**src/rtl/serial_subtractor.sv**
```systemverilog
// -----------------------------------------------------------------------------
// serial_subtractor
//
// Bit-serial subtractor: {b_out, diff} = a - b - b_in, one bit per clock,
// LSB first, using a single full-subtractor cell and a registered borrow.
//
// Handshake: start is sampled only in IDLE. An accepted start latches a, b
// and b_in. busy is high for the WIDTH RUN cycles. done pulses for exactly
// one cycle when diff/b_out carry the new result. diff/b_out hold their value
// until the next operation completes. start is ignored while busy or done;
// there is no queueing.
//
// Optional feature (macro SERIAL_SUB_OVF_EN): adds output ovf, the
// two's-complement overflow of a - b - b_in, updated together with diff.
//
// Ports:
//   clk       rising-edge clock
//   rst_n     asynchronous active-low reset
//   start     operation request (sampled in IDLE only)
//   a, b      minuend / subtrahend (WIDTH bits), latched on accepted start
//   b_in      borrow-in, latched on accepted start
//   busy      high while the FSM is in RUN
//   done      one-cycle result-valid pulse
//   diff      registered difference (WIDTH bits), held
//   b_out     registered final borrow, held
//   ovf       (SERIAL_SUB_OVF_EN only) registered signed overflow, held
//   dbg_state current FSM state encoding, for observation only
// -----------------------------------------------------------------------------
module serial_subtractor #(
    parameter int WIDTH = 4
) (
    input  logic             clk,
    input  logic             rst_n,
    input  logic             start,
    input  logic [WIDTH-1:0] a,
    input  logic [WIDTH-1:0] b,
    input  logic             b_in,
    output logic             busy,
    output logic             done,
    output logic [WIDTH-1:0] diff,
    output logic             b_out,
`ifdef SERIAL_SUB_OVF_EN
    output logic             ovf,
`endif
    output logic [1:0]       dbg_state
);

    localparam int CW = $clog2(WIDTH + 1);
    localparam logic [CW-1:0] LAST_BIT = CW'(WIDTH - 1);

    typedef enum logic [1:0] {
        IDLE = 2'd0,
        RUN  = 2'd1,
        DONE = 2'd2
    } state_t;

    state_t           state;
    state_t           state_next;

    logic [WIDTH-1:0] a_sr;
    logic [WIDTH-1:0] b_sr;
    logic [WIDTH-1:0] res_sr;
    logic             bor;
    logic [CW-1:0]    cnt;

    logic             d_bit;
    logic             bor_next;
    logic             last_bit;
    logic [WIDTH-1:0] res_next;

`ifdef SERIAL_SUB_OVF_EN
    logic             a_msb;
    logic             b_msb;
`endif

    // Full-subtractor cell on the current LSBs.
    assign d_bit    = a_sr[0] ^ b_sr[0] ^ bor;
    assign bor_next = (~a_sr[0] & b_sr[0]) | (~(a_sr[0] ^ b_sr[0]) & bor);
    assign last_bit = (cnt == LAST_BIT);
    // New bit enters at the MSB so that after WIDTH shifts bit 0 sits at LSB.
    assign res_next = {d_bit, res_sr[WIDTH-1:1]};

    assign busy      = (state == RUN);
    assign done      = (state == DONE);
    assign dbg_state = state;

    always_ff @(posedge clk or negedge rst_n) begin
        if (!rst_n) begin
            state <= IDLE;
        end else begin
            state <= state_next;
        end
    end

    always_comb begin
        state_next = state;
        case (state)
            IDLE:    if (start) state_next = RUN;
            RUN:     if (last_bit) state_next = DONE;
            DONE:    state_next = IDLE;
            default: state_next = IDLE;
        endcase
    end

    always_ff @(posedge clk or negedge rst_n) begin
        if (!rst_n) begin
            a_sr   <= '0;
            b_sr   <= '0;
            res_sr <= '0;
            bor    <= 1'b0;
            cnt    <= '0;
            diff   <= '0;
            b_out  <= 1'b0;
        end else begin
            case (state)
                IDLE: begin
                    if (start) begin
                        a_sr <= a;
                        b_sr <= b;
                        bor  <= b_in;
                        cnt  <= '0;
                    end
                end
                RUN: begin
                    a_sr   <= {1'b0, a_sr[WIDTH-1:1]};
                    b_sr   <= {1'b0, b_sr[WIDTH-1:1]};
                    bor    <= bor_next;
                    res_sr <= res_next;
                    cnt    <= cnt + CW'(1);
                    // Publish only on the final bit so diff never shows partials.
                    if (last_bit) begin
                        diff  <= res_next;
                        b_out <= bor_next;
                    end
                end
                default: ;
            endcase
        end
    end

`ifdef SERIAL_SUB_OVF_EN
    // Operand sign bits are shifted away during RUN, so keep copies.
    always_ff @(posedge clk or negedge rst_n) begin
        if (!rst_n) begin
            a_msb <= 1'b0;
            b_msb <= 1'b0;
            ovf   <= 1'b0;
        end else begin
            if (state == IDLE && start) begin
                a_msb <= a[WIDTH-1];
                b_msb <= b[WIDTH-1];
            end
            // d_bit on the last edge is the result sign bit.
            if (state == RUN && last_bit) begin
                ovf <= (a_msb != b_msb) && (d_bit != a_msb);
            end
        end
    end
`endif

endmodule
```
**config.mk**
```make
export PLATFORM = asap7
export DESIGN_NAME = serial_subtractor
export DESIGN_NICKNAME = d
export VERILOG_FILES = /design/src/rtl/serial_subtractor.sv
export SDC_FILE = /design/constraint.sdc
export NUM_CORES = 1
export LEC_CHECK = 0
export BUFFER_PORTS_ARGS = -buffer_cell BUFx2_ASAP7_75t_R
export CORE_ASPECT_RATIO = 2
export CORE_MARGIN = 1
export CORE_UTILIZATION = 50
export CORNER = BC
export DETAILED_ROUTE_END_ITERATION = 10
export PLACE_DENSITY = 0.73
export SYNTH_ARGS = -nofsm -noshare
export SYNTH_HDL_FRONTEND = slang
export SYNTH_SLANG_ARGS = --single-unit
```
**constraint.sdc**
```tcl
# times in ps, capacitances in fF
create_clock -name clk -period 154 [get_ports clk]
set_input_delay 30.8 -clock clk [delete_from_list [all_inputs] [get_ports clk]]
set_output_delay 30.8 -clock clk [all_outputs]
set_load 0.5 [all_outputs]
```
Yosys cells after proc, flatten, opt, wreduce, memory -nomap -nowiden --
Cells that the tools add are included.
Storage, ports and cells: bits in registers 23, output and inout bits 9, logic and storage cells 37
Operators by class: add/sub/neg operators 1, equal/unequal tests 5, multiplexer cells 11, bitwise operators 7, reductions and logical operators 5
Operators with widths (number):
- 4-bit one-hot mux with 2 select lines | 2
- 4-bit two-way mux | 2
- 3-bit one-hot mux with 2 select lines | 1
- 2-bit AND reduction | 3
- 2-bit two-way mux | 2
- 2-bit one-hot mux with 2 select lines | 1
- 3-bit by 1-bit adder with 3-bit output, second input constant | 1
- 3-bit by 2-bit equality test with 1-bit output, second input constant | 1
- 3-bit two-way mux | 1
- 1-bit bitwise AND | 2
- 2-bit by 1-bit equality test with 1-bit output, second input constant | 1
- 2-bit equality test, second input constant | 1
- 2-bit zero test | 1
- 2-bit by 1-bit inequality test with 1-bit output, second input constant | 1
- 2-bit inequality test, second input constant | 1
- 1-bit NOT | 2
- 1-bit one-hot mux with 2 select lines | 1
- 2-bit nonzero test | 1
- 1-bit bitwise XOR | 2
- 1-bit two-way mux | 1
- 1-bit OR | 1

Logic depth before layout (Yosys ltp) --
Gate-level depths: netlist of the first run.
depth after elaboration 5, mapped depth 5, mapped depth without buffers 5

Worst setup path before layout of the first run --
No wires, ideal clock.
kind register to register, start point register state[0] (netlist: dbg_state[0]), end point register a_sr[0], library setup time 15.1 ps, data arrival time 138.7 ps, required time 138.9 ps, setup slack 0.2 ps, stages on the path, launching flop included 5, clock period less this slack 153.8 ps, cell sequence DFFASRHQNx1 BUFx6f OR3x1 OA211x2 AOI21x1
On the way: word-level cells in the longest chain between the ends 3, elaborated cells on any way between the ends 6, those cells by class 2 x eq/ne; 1 x mux; 3 x reduce/logical
Ends and longest elaborated chain:
- start: declaration | line 57 | state_t state;
- start signal: assignment | line 91 | state <= state_next;
- 2-bit by 1-bit equality test with 1-bit output / 2-bit zero test (equally long branches) | line 115 | case (state)
- 2-bit nonzero test (no line) / 2-bit inequality test (equally long branches)
- 2-bit AND reduction (no line)
- end signal: assignment | line 125 | a_sr <= {1'b0, a_sr[WIDTH-1:1]};
- end: declaration | line 60 | logic [WIDTH-1:0] a_sr;
Several ways; a longest one is shown, not always the timed one. A chain may end at the register's enable or synchronous reset.

Worst setup path after layout of the first run --
start point register state[0] (netlist: dbg_state[0]), end point register a_sr[2]
The elaborated chain is that of the path after synthesis.

==> out/results.txt, run 1 <==
Max clock buf depth: 2
status: complete, but fails checks
most frequent cells in the layout: DFFASRHQNx1, TIEHIx1, BUFx2
Post-Route Setup TNS: -96.1 ps
Worst-path clk slew: 25 ps
P per Cell Area: 57000 nW/um2
Hold WS: 2.75 ps
routed wl M4: 31 um
RR Startpoint: dbg_state[0]
critical path type: reg2reg
Remaining Overflow, GRT: 0
Final period util: 110%
Via density: 5.27
Root Buffer: BUFx2
FF-to-FF End: a_sr[2]
die area: 60.7 um2
Fmax: 5890 MHz
Top Ports: 21
All-Layer GR Usage: 6.63%
Flop pwr share: 35.3%
# rows: 29
# DRC: 0
starting DRC count in detailed routing: 17
setup violators final: 8
max incr delay on CP: 49 ps
Cells after DPL: 207
TritonRoute pass-1 iters: 2
Slew @ Worst Pin: 70.5 ps
cells after synthesis: 107
Post-DP Area: 20.2 um2
HPWL Detailed: 225 um
P_sw: 460 uW
Post-CTS Hold Buffers: 0
Nets: 179
Critical-path top delay cell: DFFASRHQNx1
Clk Latency, worst-skew pair: 34 ps
antenna-violating nets left: 0
area of the multi-input gates: 6.37 um2
RSZ-0062 raised after global routing: true
post-synthesis sequential area ratio: 51.3%
count of different cell masters after synthesis: 26
vias in the first global route: 1130
sw frac: 36.8%
via count: 1171
maximum number of pins on one net before global-route repair: 23
Hold Violations, Final: 0
routed length on M3: 169 um
Fill cells: 165
worst r2r path cells: 6
final WL: 305 um
CP Launch Type: flip-flop
Slew Limit Fails: 0
Initial Util: 52.0%
Routed M2 length: 97 um
share of cells above drive strength 1: 39.0%
Worst Path Arrival: 192 ps
Die H: 10.1 um
DR WL/cell: 1.37 um
Max-cap violations: 0
violated checks: negative setup slack
Req. time, crit path: 176 ps
maximum vdd drop: 13.5 mV
worst clock skew: 2.95 ps
CP dominant cell by count: BUFx6f
area delta synth->final: 34.6%
Non-Filler Instances: 222
gpl congestion: 0.516
Comb power frac: 57.8%
Pwr Total: 1.25 mW
total core area: 31.3 um2
yosys warns: 1
Worst slew margin: 78.0%
Crit Path Max Fanout: 9
port buffer count: 20
Storage cell area: 8.34 um2
fin area: 21.9 um2
Synth Register Bits: 22
setup ws final: -15.8 ps
H-tree depth: 1
Pleak: 10.6 nW
Final min period: 170 ps
clock power share: 7.0%
Util after Layout: 70.0%
Synth Area per Inst: 0.152 um2
post-synth design cell area: 16.3 um2
total CTS buffers: 3
FF-to-FF setup slack: -16 ps
internal power: 789 uW
first-pass GRT wire length: 509 um
worst path cell trace: BUFx6f > BUFx6f > BUFx6f > OR3x2 > OA211x2 > AOI21x1
total clock sinks: 22
Worst Setup End Kind: flip-flop
dpl ws: 1.33 ps
Horiz. Die Dim: 6.03 um
CTS tree: built
Hold Crit Class: in2async
diodes inserted: 0
repair_timing:
item | CTS | global route
setup endpoints to repair | 8 | 12
cloned | 1 | 0
setup buffers | 8 | 3
gates resized for setup | 5 | 5
pin swaps | 1 | 2
final cells by class:
cell class	count	area share (%)
Clock buffer	3	0.999
Inverter	19	4.19
Multi-Input combinational cell	61	29.1
Sequential cell	22	38.1
Tap cell	58	7.72
Tie cell	22	4.39
Timing Repair Buffer	37	15.5
cell usage after synthesis, drive strengths merged:
cell type,instances,share of area [%]
AND4,1,0.72
DFFASRHQN,22,51
FA,1,1.3
AO21,7,3.9
INV,19,5.6
NAND2,4,2.2
OA21,10,6.3
AO22,3,2.4
NOR2,7,4.1
OAI21,1,0.72
AOI21,7,5.0
TIEHI,1,0.27
OA211,5,3.6
OR3,5,2.9
AND3,7,3.8
AND2,2,1.4
BUF,5,4.7
routing by layer:
metal	share of wire, %	vias to the layer above	track usage (%)
M7	0	-	0
M6	0	0	0
M5	2.3	0	1.59
M4	10	8	2.36
M3	55	67	15.2
M2	32	652	12.6
M1	-	444	-
worst max-delay path by stage:
stage	from	end	slack, ps	depth (start not counted)
2_1_floorplan	dbg_state[0]	a_sr[0]	0.2	4
3_3_place_gp	dbg_state[0]	diff[0]	3	4
3_5_place_dp	dbg_state[0]	diff[0]	1	4
4_1_cts	dbg_state[0]	done	-15	4
5_1_grt	dbg_state[0]	done	-20	4
6_report	dbg_state[0]	a_sr[2]	-16	6
state kept, by name, indices dropped and copies added (netlist names):
| register | count |
|---|---|
| cnt | 3 |
| bor | 1 |
| dbg_state | 2 |
| b_sr | 4 |
| b_out | 1 |
| a_sr | 4 |
| res_sr | 3 |
| diff | 4 |
kinds of logic after synthesis:
kind of cell,count (synthesis),synth area share (%)
simple gates,26,15.1
flops,22,51.3
compound gates,33,21.9
other cells,1,0.269
fa+ha+maj,1,1.25
buf+inv,24,10.3
critical path: cells and delay by family, from the launching register on:
kind            cells  cell delay [ps]
compound gates      2               38
buf+inv             3               45
simple gates        1               24
flops               1               49
power groups by stage:
stage          registers [mW]  logic [mW]  clock network, mW
2_1_floorplan           0.448       0.524                  0
3_3_place_gp            0.445       0.606                  0
3_5_place_dp            0.447       0.615                  0
4_1_cts                 0.441       0.688             0.0887
5_1_grt                 0.446       0.749             0.0950
6_report                0.440       0.722             0.0871
No activity file was read; power rests on OpenSTA's default activity.
==> run 2: changes to the inputs <==
PLACE_DENSITY = 0.87   (was 0.73)
==> out/results.txt, run 2 (synthesis results as in run 1) <==
DR WL/cell: 1.48 um (was 1.37 um)
Hold Crit Class: in2async (unchanged)
Nets: 177 (was 179)
Largest regs: a_sr x4, b_sr x4, diff x4 (unchanged)
RSZ-0062 raised after global routing: true (unchanged)
Non-Filler Instances: 221 (was 222)
# rows: 29 (unchanged)
total CTS buffers: 3 (unchanged)
# DRC: 0 (unchanged)
Max-cap violations: 0 (unchanged)
setup ws final: -14.3 ps (was -15.8 ps)
routed length on M3: 196 um (was 169 um)
setup violators final: 13 (was 8)
Routed M2 length: 100 um (was 97 um)
FF-to-FF setup slack: -14 ps (was -16 ps)
Fmax: 5940 MHz (was 5890 MHz)
Slew Limit Fails: 0 (unchanged)
total core area: 31.3 um2 (unchanged)
Pwr Total: 1.30 mW (was 1.25 mW)
die area: 60.7 um2 (unchanged)
area delta synth->final: 35.7% (was 34.6%)
port buffer count: 20 (unchanged)
violated checks: negative setup slack (unchanged)
RR Startpoint: dbg_state[0] (unchanged)
Clk Latency, worst-skew pair: 36 ps (was 34 ps)
first-pass GRT wire length: 513 um (was 509 um)
Req. time, crit path: 123 ps (was 176 ps)
status: complete, but fails checks (unchanged)
total clock sinks: 22 (unchanged)
H-tree depth: 1 (unchanged)
routed wl M4: 20 um (was 31 um)
Worst Setup End Kind: output port (was flip-flop)
Worst-path clk slew: 28 ps (was 25 ps)
Remaining Overflow, GRT: 0 (unchanged)
FF-to-FF End: a_sr[2] (unchanged)
Crit Path Max Fanout: 2 (was 9)
Cells after DPL: 205 (was 207)
Top Ports: 21 (unchanged)
fin area: 22.1 um2 (was 21.9 um2)
CP Launch Type: flip-flop (unchanged)
Hold WS: 0.906 ps (was 2.75 ps)
Root Buffer: BUFx2 (unchanged)
Slew @ Worst Pin: 70.1 ps (was 70.5 ps)
Worst Path Arrival: 138 ps (was 192 ps)
Final period util: 109% (was 110%)
Worst slew margin: 78.1% (was 78.0%)
Util after Layout: 70.5% (was 70.0%)
gpl congestion: 0.509 (was 0.516)
starting DRC count in detailed routing: 37 (was 17)
final WL: 328 um (was 305 um)
maximum vdd drop: 12.9 mV (was 13.5 mV)
most frequent cells in the layout: DFFASRHQNx1, TIEHIx1, BUFx2 (unchanged)
dpl ws: 3.02 ps (was 1.33 ps)
Post-Route Setup TNS: -124 ps (was -96.1 ps)
TritonRoute pass-1 iters: 3 (was 2)
diodes inserted: 0 (unchanged)
Initial Util: 52.0% (unchanged)
Hold Violations, Final: 0 (unchanged)
critical path type: reg2out (was reg2reg)
Die H: 10.1 um (unchanged)
P per Cell Area: 58700 nW/um2 (was 57000 nW/um2)
worst clock skew: 3.35 ps (was 2.95 ps)
Final min period: 168 ps (was 170 ps)
HPWL Detailed: 230 um (was 225 um)
CTS tree: built (unchanged)
Via density: 5.36 (was 5.27)
Pleak: 10.9 nW (was 10.6 nW)
Max clock buf depth: 2 (unchanged)
Post-DP Area: 20.0 um2 (was 20.2 um2)
via count: 1184 (was 1171)
vias in the first global route: 1131 (was 1130)
All-Layer GR Usage: 6.92% (was 6.63%)
maximum number of pins on one net before global-route repair: 23 (unchanged)
share of cells above drive strength 1: 39.3% (was 39.0%)
antenna-violating nets left: 0 (unchanged)
worst r2r path cells: 6 (unchanged)
Horiz. Die Dim: 6.03 um (unchanged)
-- run 2: cell count changes in the layout (fill, tap and decap cells not counted), sizes merged --
cell  change
BUF       -1
-- run 2: layer usage --
layer  track usage (%)  up-vias  part of all wire [%]
M1                   -      442                     -
M2                12.1      680                    30
M3                16.3       46                    60
M4                2.01       16                   6.1
M5                2.70        0                   3.0
M6                   0        0                     0
M7                   0        -                     0
-- run 2: worst max-delay path by stage --
stage,from,to,slack (ps),cells after the start
3_3_place_gp,dbg_state[0],diff[1],6,4
4_1_cts,dbg_state[0],done,-13,4
3_5_place_dp,dbg_state[0],diff[0],3,4
2_1_floorplan,dbg_state[0],a_sr[0],0.2,4
6_report,dbg_state[0],done,-14,4
5_1_grt,dbg_state[0],done,-17,4
-- run 2: layout make-up --
type,count,area [um2]
repair buffers,35,3.38
well taps,58,1.69
tie cells,22,0.962
fillers,153,9.21
clock buffers,4,0.394
inverters,19,0.919
flip-flops and latches,22,8.34
multi-input cells,61,6.39
-- run 2: critical path: stages, from the launching register on --
cell,delay (ps)
DFFASRHQNx1,46
BUFx6f,17
BUFx6f,13
AND2x4,12
BUFx3,11
-- run 2: repair_timing --
item                       CTS  global route
setup endpoints to repair    7            14
cloned                       1             0
setup buffers                6             5
hold buffers                 0             0
gates resized for setup     10             3
pin swaps                    2             1
-- run 2: where the power goes --
part	internal [mW]	total [mW]	switching, mW
combinational	0.408	0.732	0.323
clock	0.0558	0.122	0.0659
sequential	0.360	0.443	0.0833
total	0.824	1.30	0.473
==> run 3: changes to the inputs <==
==> constraint.sdc (replaced) <==
# times in ps, capacitances in fF
create_clock -name clk -period 154 [get_ports clk]
set_input_delay 30.8 -clock clk [delete_from_list [all_inputs] [get_ports clk]]
set_output_delay 30.8 -clock clk [all_outputs]
set_load 10 [all_outputs]
==> out/results.txt, run 3 (synthesis results as in run 1) <==
status: complete, but fails checks (unchanged)
violated checks: negative hold slack, negative setup slack (was negative setup slack)
worst clock skew: 3.20 ps (was 3.35 ps)
Slew @ Worst Pin: 72.2 ps (was 70.1 ps)
Via density: 5.59 (was 5.36)
Non-Filler Instances: 227 (was 221)
diodes inserted: 0 (unchanged)
Horiz. Die Dim: 6.03 um (unchanged)
Max-cap violations: 0 (unchanged)
Fill cells: 152 (was 153)
DR WL/cell: 1.63 um (was 1.48 um)
Nets: 184 (was 177)
Storage cell area: 8.34 um2 (unchanged)
CTS tree: built (unchanged)
maximum number of pins on one net before global-route repair: 23 (unchanged)
worst r2r path cells: 7 (was 6)
Hold WS: -0.0746 ps (was 0.906 ps)
Initial Util: 52.0% (unchanged)
# DRC: 0 (unchanged)
maximum vdd drop: 14.0 mV (was 12.9 mV)
Req. time, crit path: 123 ps (about the same)
gpl congestion: 0.562 (was 0.509)
Worst slew margin: 77.4% (was 78.1%)
setup ws final: -18.7 ps (was -14.3 ps)
total CTS buffers: 3 (unchanged)
die area: 60.7 um2 (unchanged)
via count: 1269 (was 1184)
Max clock buf depth: 2 (unchanged)
WP depth: 3 (was 4)
Hold Crit Class: in2async (unchanged)
Crit Path Max Fanout: 3 (was 2)
final WL: 369 um (was 328 um)
Cells after DPL: 209 (was 205)
clock power share: 6.1% (was 9.4%)
Comb power frac: 64.3% (was 56.4%)
Largest regs: a_sr x4, b_sr x4, diff x4 (unchanged)
P_sw: 632 uW (was 473 uW)
HPWL Detailed: 243 um (was 230 um)
Slew Limit Fails: 0 (unchanged)
CP Launch Type: flip-flop (unchanged)
CP bufs+invs: 2 (was 3)
Post-Route Setup TNS: -142 ps (was -124 ps)
Critical-path top delay cell: DFFASRHQNx1 (unchanged)
All-Layer GR Usage: 8.01% (was 6.92%)
Root Buffer: BUFx2 (unchanged)
critical path type: reg2out (unchanged)
first-pass GRT wire length: 597 um (was 513 um)
worst path cell trace: BUFx6f > AND2x4 > BUFx12f (was BUFx6f > BUFx6f > AND2x4 > BUFx3)
TritonRoute pass-1 iters: 4 (was 3)
# rows: 29 (unchanged)
total clock sinks: 22 (unchanged)
area delta synth->final: 41.8% (was 35.7%)
total core area: 31.3 um2 (unchanged)
H-tree depth: 1 (unchanged)
max incr delay on CP: 55 ps (was 46 ps)
internal power: 868 uW (was 824 uW)
vias in the first global route: 1227 (was 1131)
port buffer count: 20 (unchanged)
setup violators final: 14 (was 13)
Pwr Total: 1.50 mW (was 1.30 mW)
sw frac: 42.1% (was 36.5%)
Hold Violations, Final: 1 (was 0)
Pleak: 12.2 nW (was 10.9 nW)
area of the multi-input gates: 6.39 um2 (unchanged)
Final period util: 112% (was 109%)
Fmax: 5790 MHz (was 5940 MHz)
P per Cell Area: 65000 nW/um2 (was 58700 nW/um2)
Final min period: 173 ps (was 168 ps)
RSZ-0062 raised after global routing: true (unchanged)
Worst-path clk slew: 27 ps (was 28 ps)
Worst Setup End Kind: output port (unchanged)
starting DRC count in detailed routing: 8 (was 37)
Die H: 10.1 um (unchanged)
Worst Path Arrival: 142 ps (was 138 ps)
Clk Latency, worst-skew pair: 36 ps (about the same)
Flop pwr share: 29.5% (was 34.2%)
Top Ports: 21 (unchanged)
antenna-violating nets left: 0 (unchanged)
Remaining Overflow, GRT: 0 (unchanged)
share of cells above drive strength 1: 40.8% (was 39.3%)
most frequent cells in the layout: DFFASRHQNx1, TIEHIx1, INVx1, BUFx2, BUFx3 (was DFFASRHQNx1, TIEHIx1, BUFx2)
Crit path max-delay family: flip-flops (unchanged)
[run 3: layout make-up]
cell class	count	area share [%]
Timing Repair Buffer	41	19.5
Inverter	19	3.98
Tie cell	22	4.17
Multi-Input combinational cell	61	27.7
Clock buffer	3	0.948
Timing Repair inverter	1	0.190
Sequential cell	22	36.2
Tap cell	58	7.33
[run 3: per-stage QoR]
stage                     area (um2)  util, %  setup slack, ps
after global placement          20.3     65.0             5.16
after floorplan                 17.2        -            -6.00
after detailed placement        20.3     65.0             1.43
final                           23.1     73.7            -18.7
after global routing            23.1     73.7            -21.1
after CTS                       22.7     72.6            -15.8
[run 3: routing by layer]
metal,track usage [%],up-vias,routed length [um],part of all wire [%]
M5,2.21,0,8,2.2
M6,0,0,0,0
M3,19.4,95,219,59
M4,2.36,12,39,11
M1,-,454,-,-
M7,0,-,0,0
M2,14.2,708,101,27
[run 3: repair_timing]
action,CTS,global route
pin swaps,3,1
cloned,2,0
gates resized for setup,22,3
endpoints found under the setup margin,7,18
setup buffers,12,1
hold buffers,0,0
[run 3: power groups by stage]
stage	registers (mW)	logic (mW)	clock network, mW
final	0.443	0.965	0.0920
after global routing	0.449	0.994	0.0968
after CTS	0.443	0.935	0.0891
after detailed placement	0.447	0.764	0
after global placement	0.443	0.750	0
after floorplan	0.448	0.660	0
[run 3: final timing paths]
| path | start | end | slack, ps |
|---|---|---|---|
| max in group asynchronous | rst_n | b_sr[2] | 137 |
| max | dbg_state[1] | busy | -19 |
| max reg2reg | dbg_state[1] | res_sr[3] | -15 |
| min reg2reg | a_sr[2] | a_sr[2] | 41 |
| min in group clk | b[3] | b_sr[3] | 3 |
| min | rst_n | b_sr[3] | -0.07 |
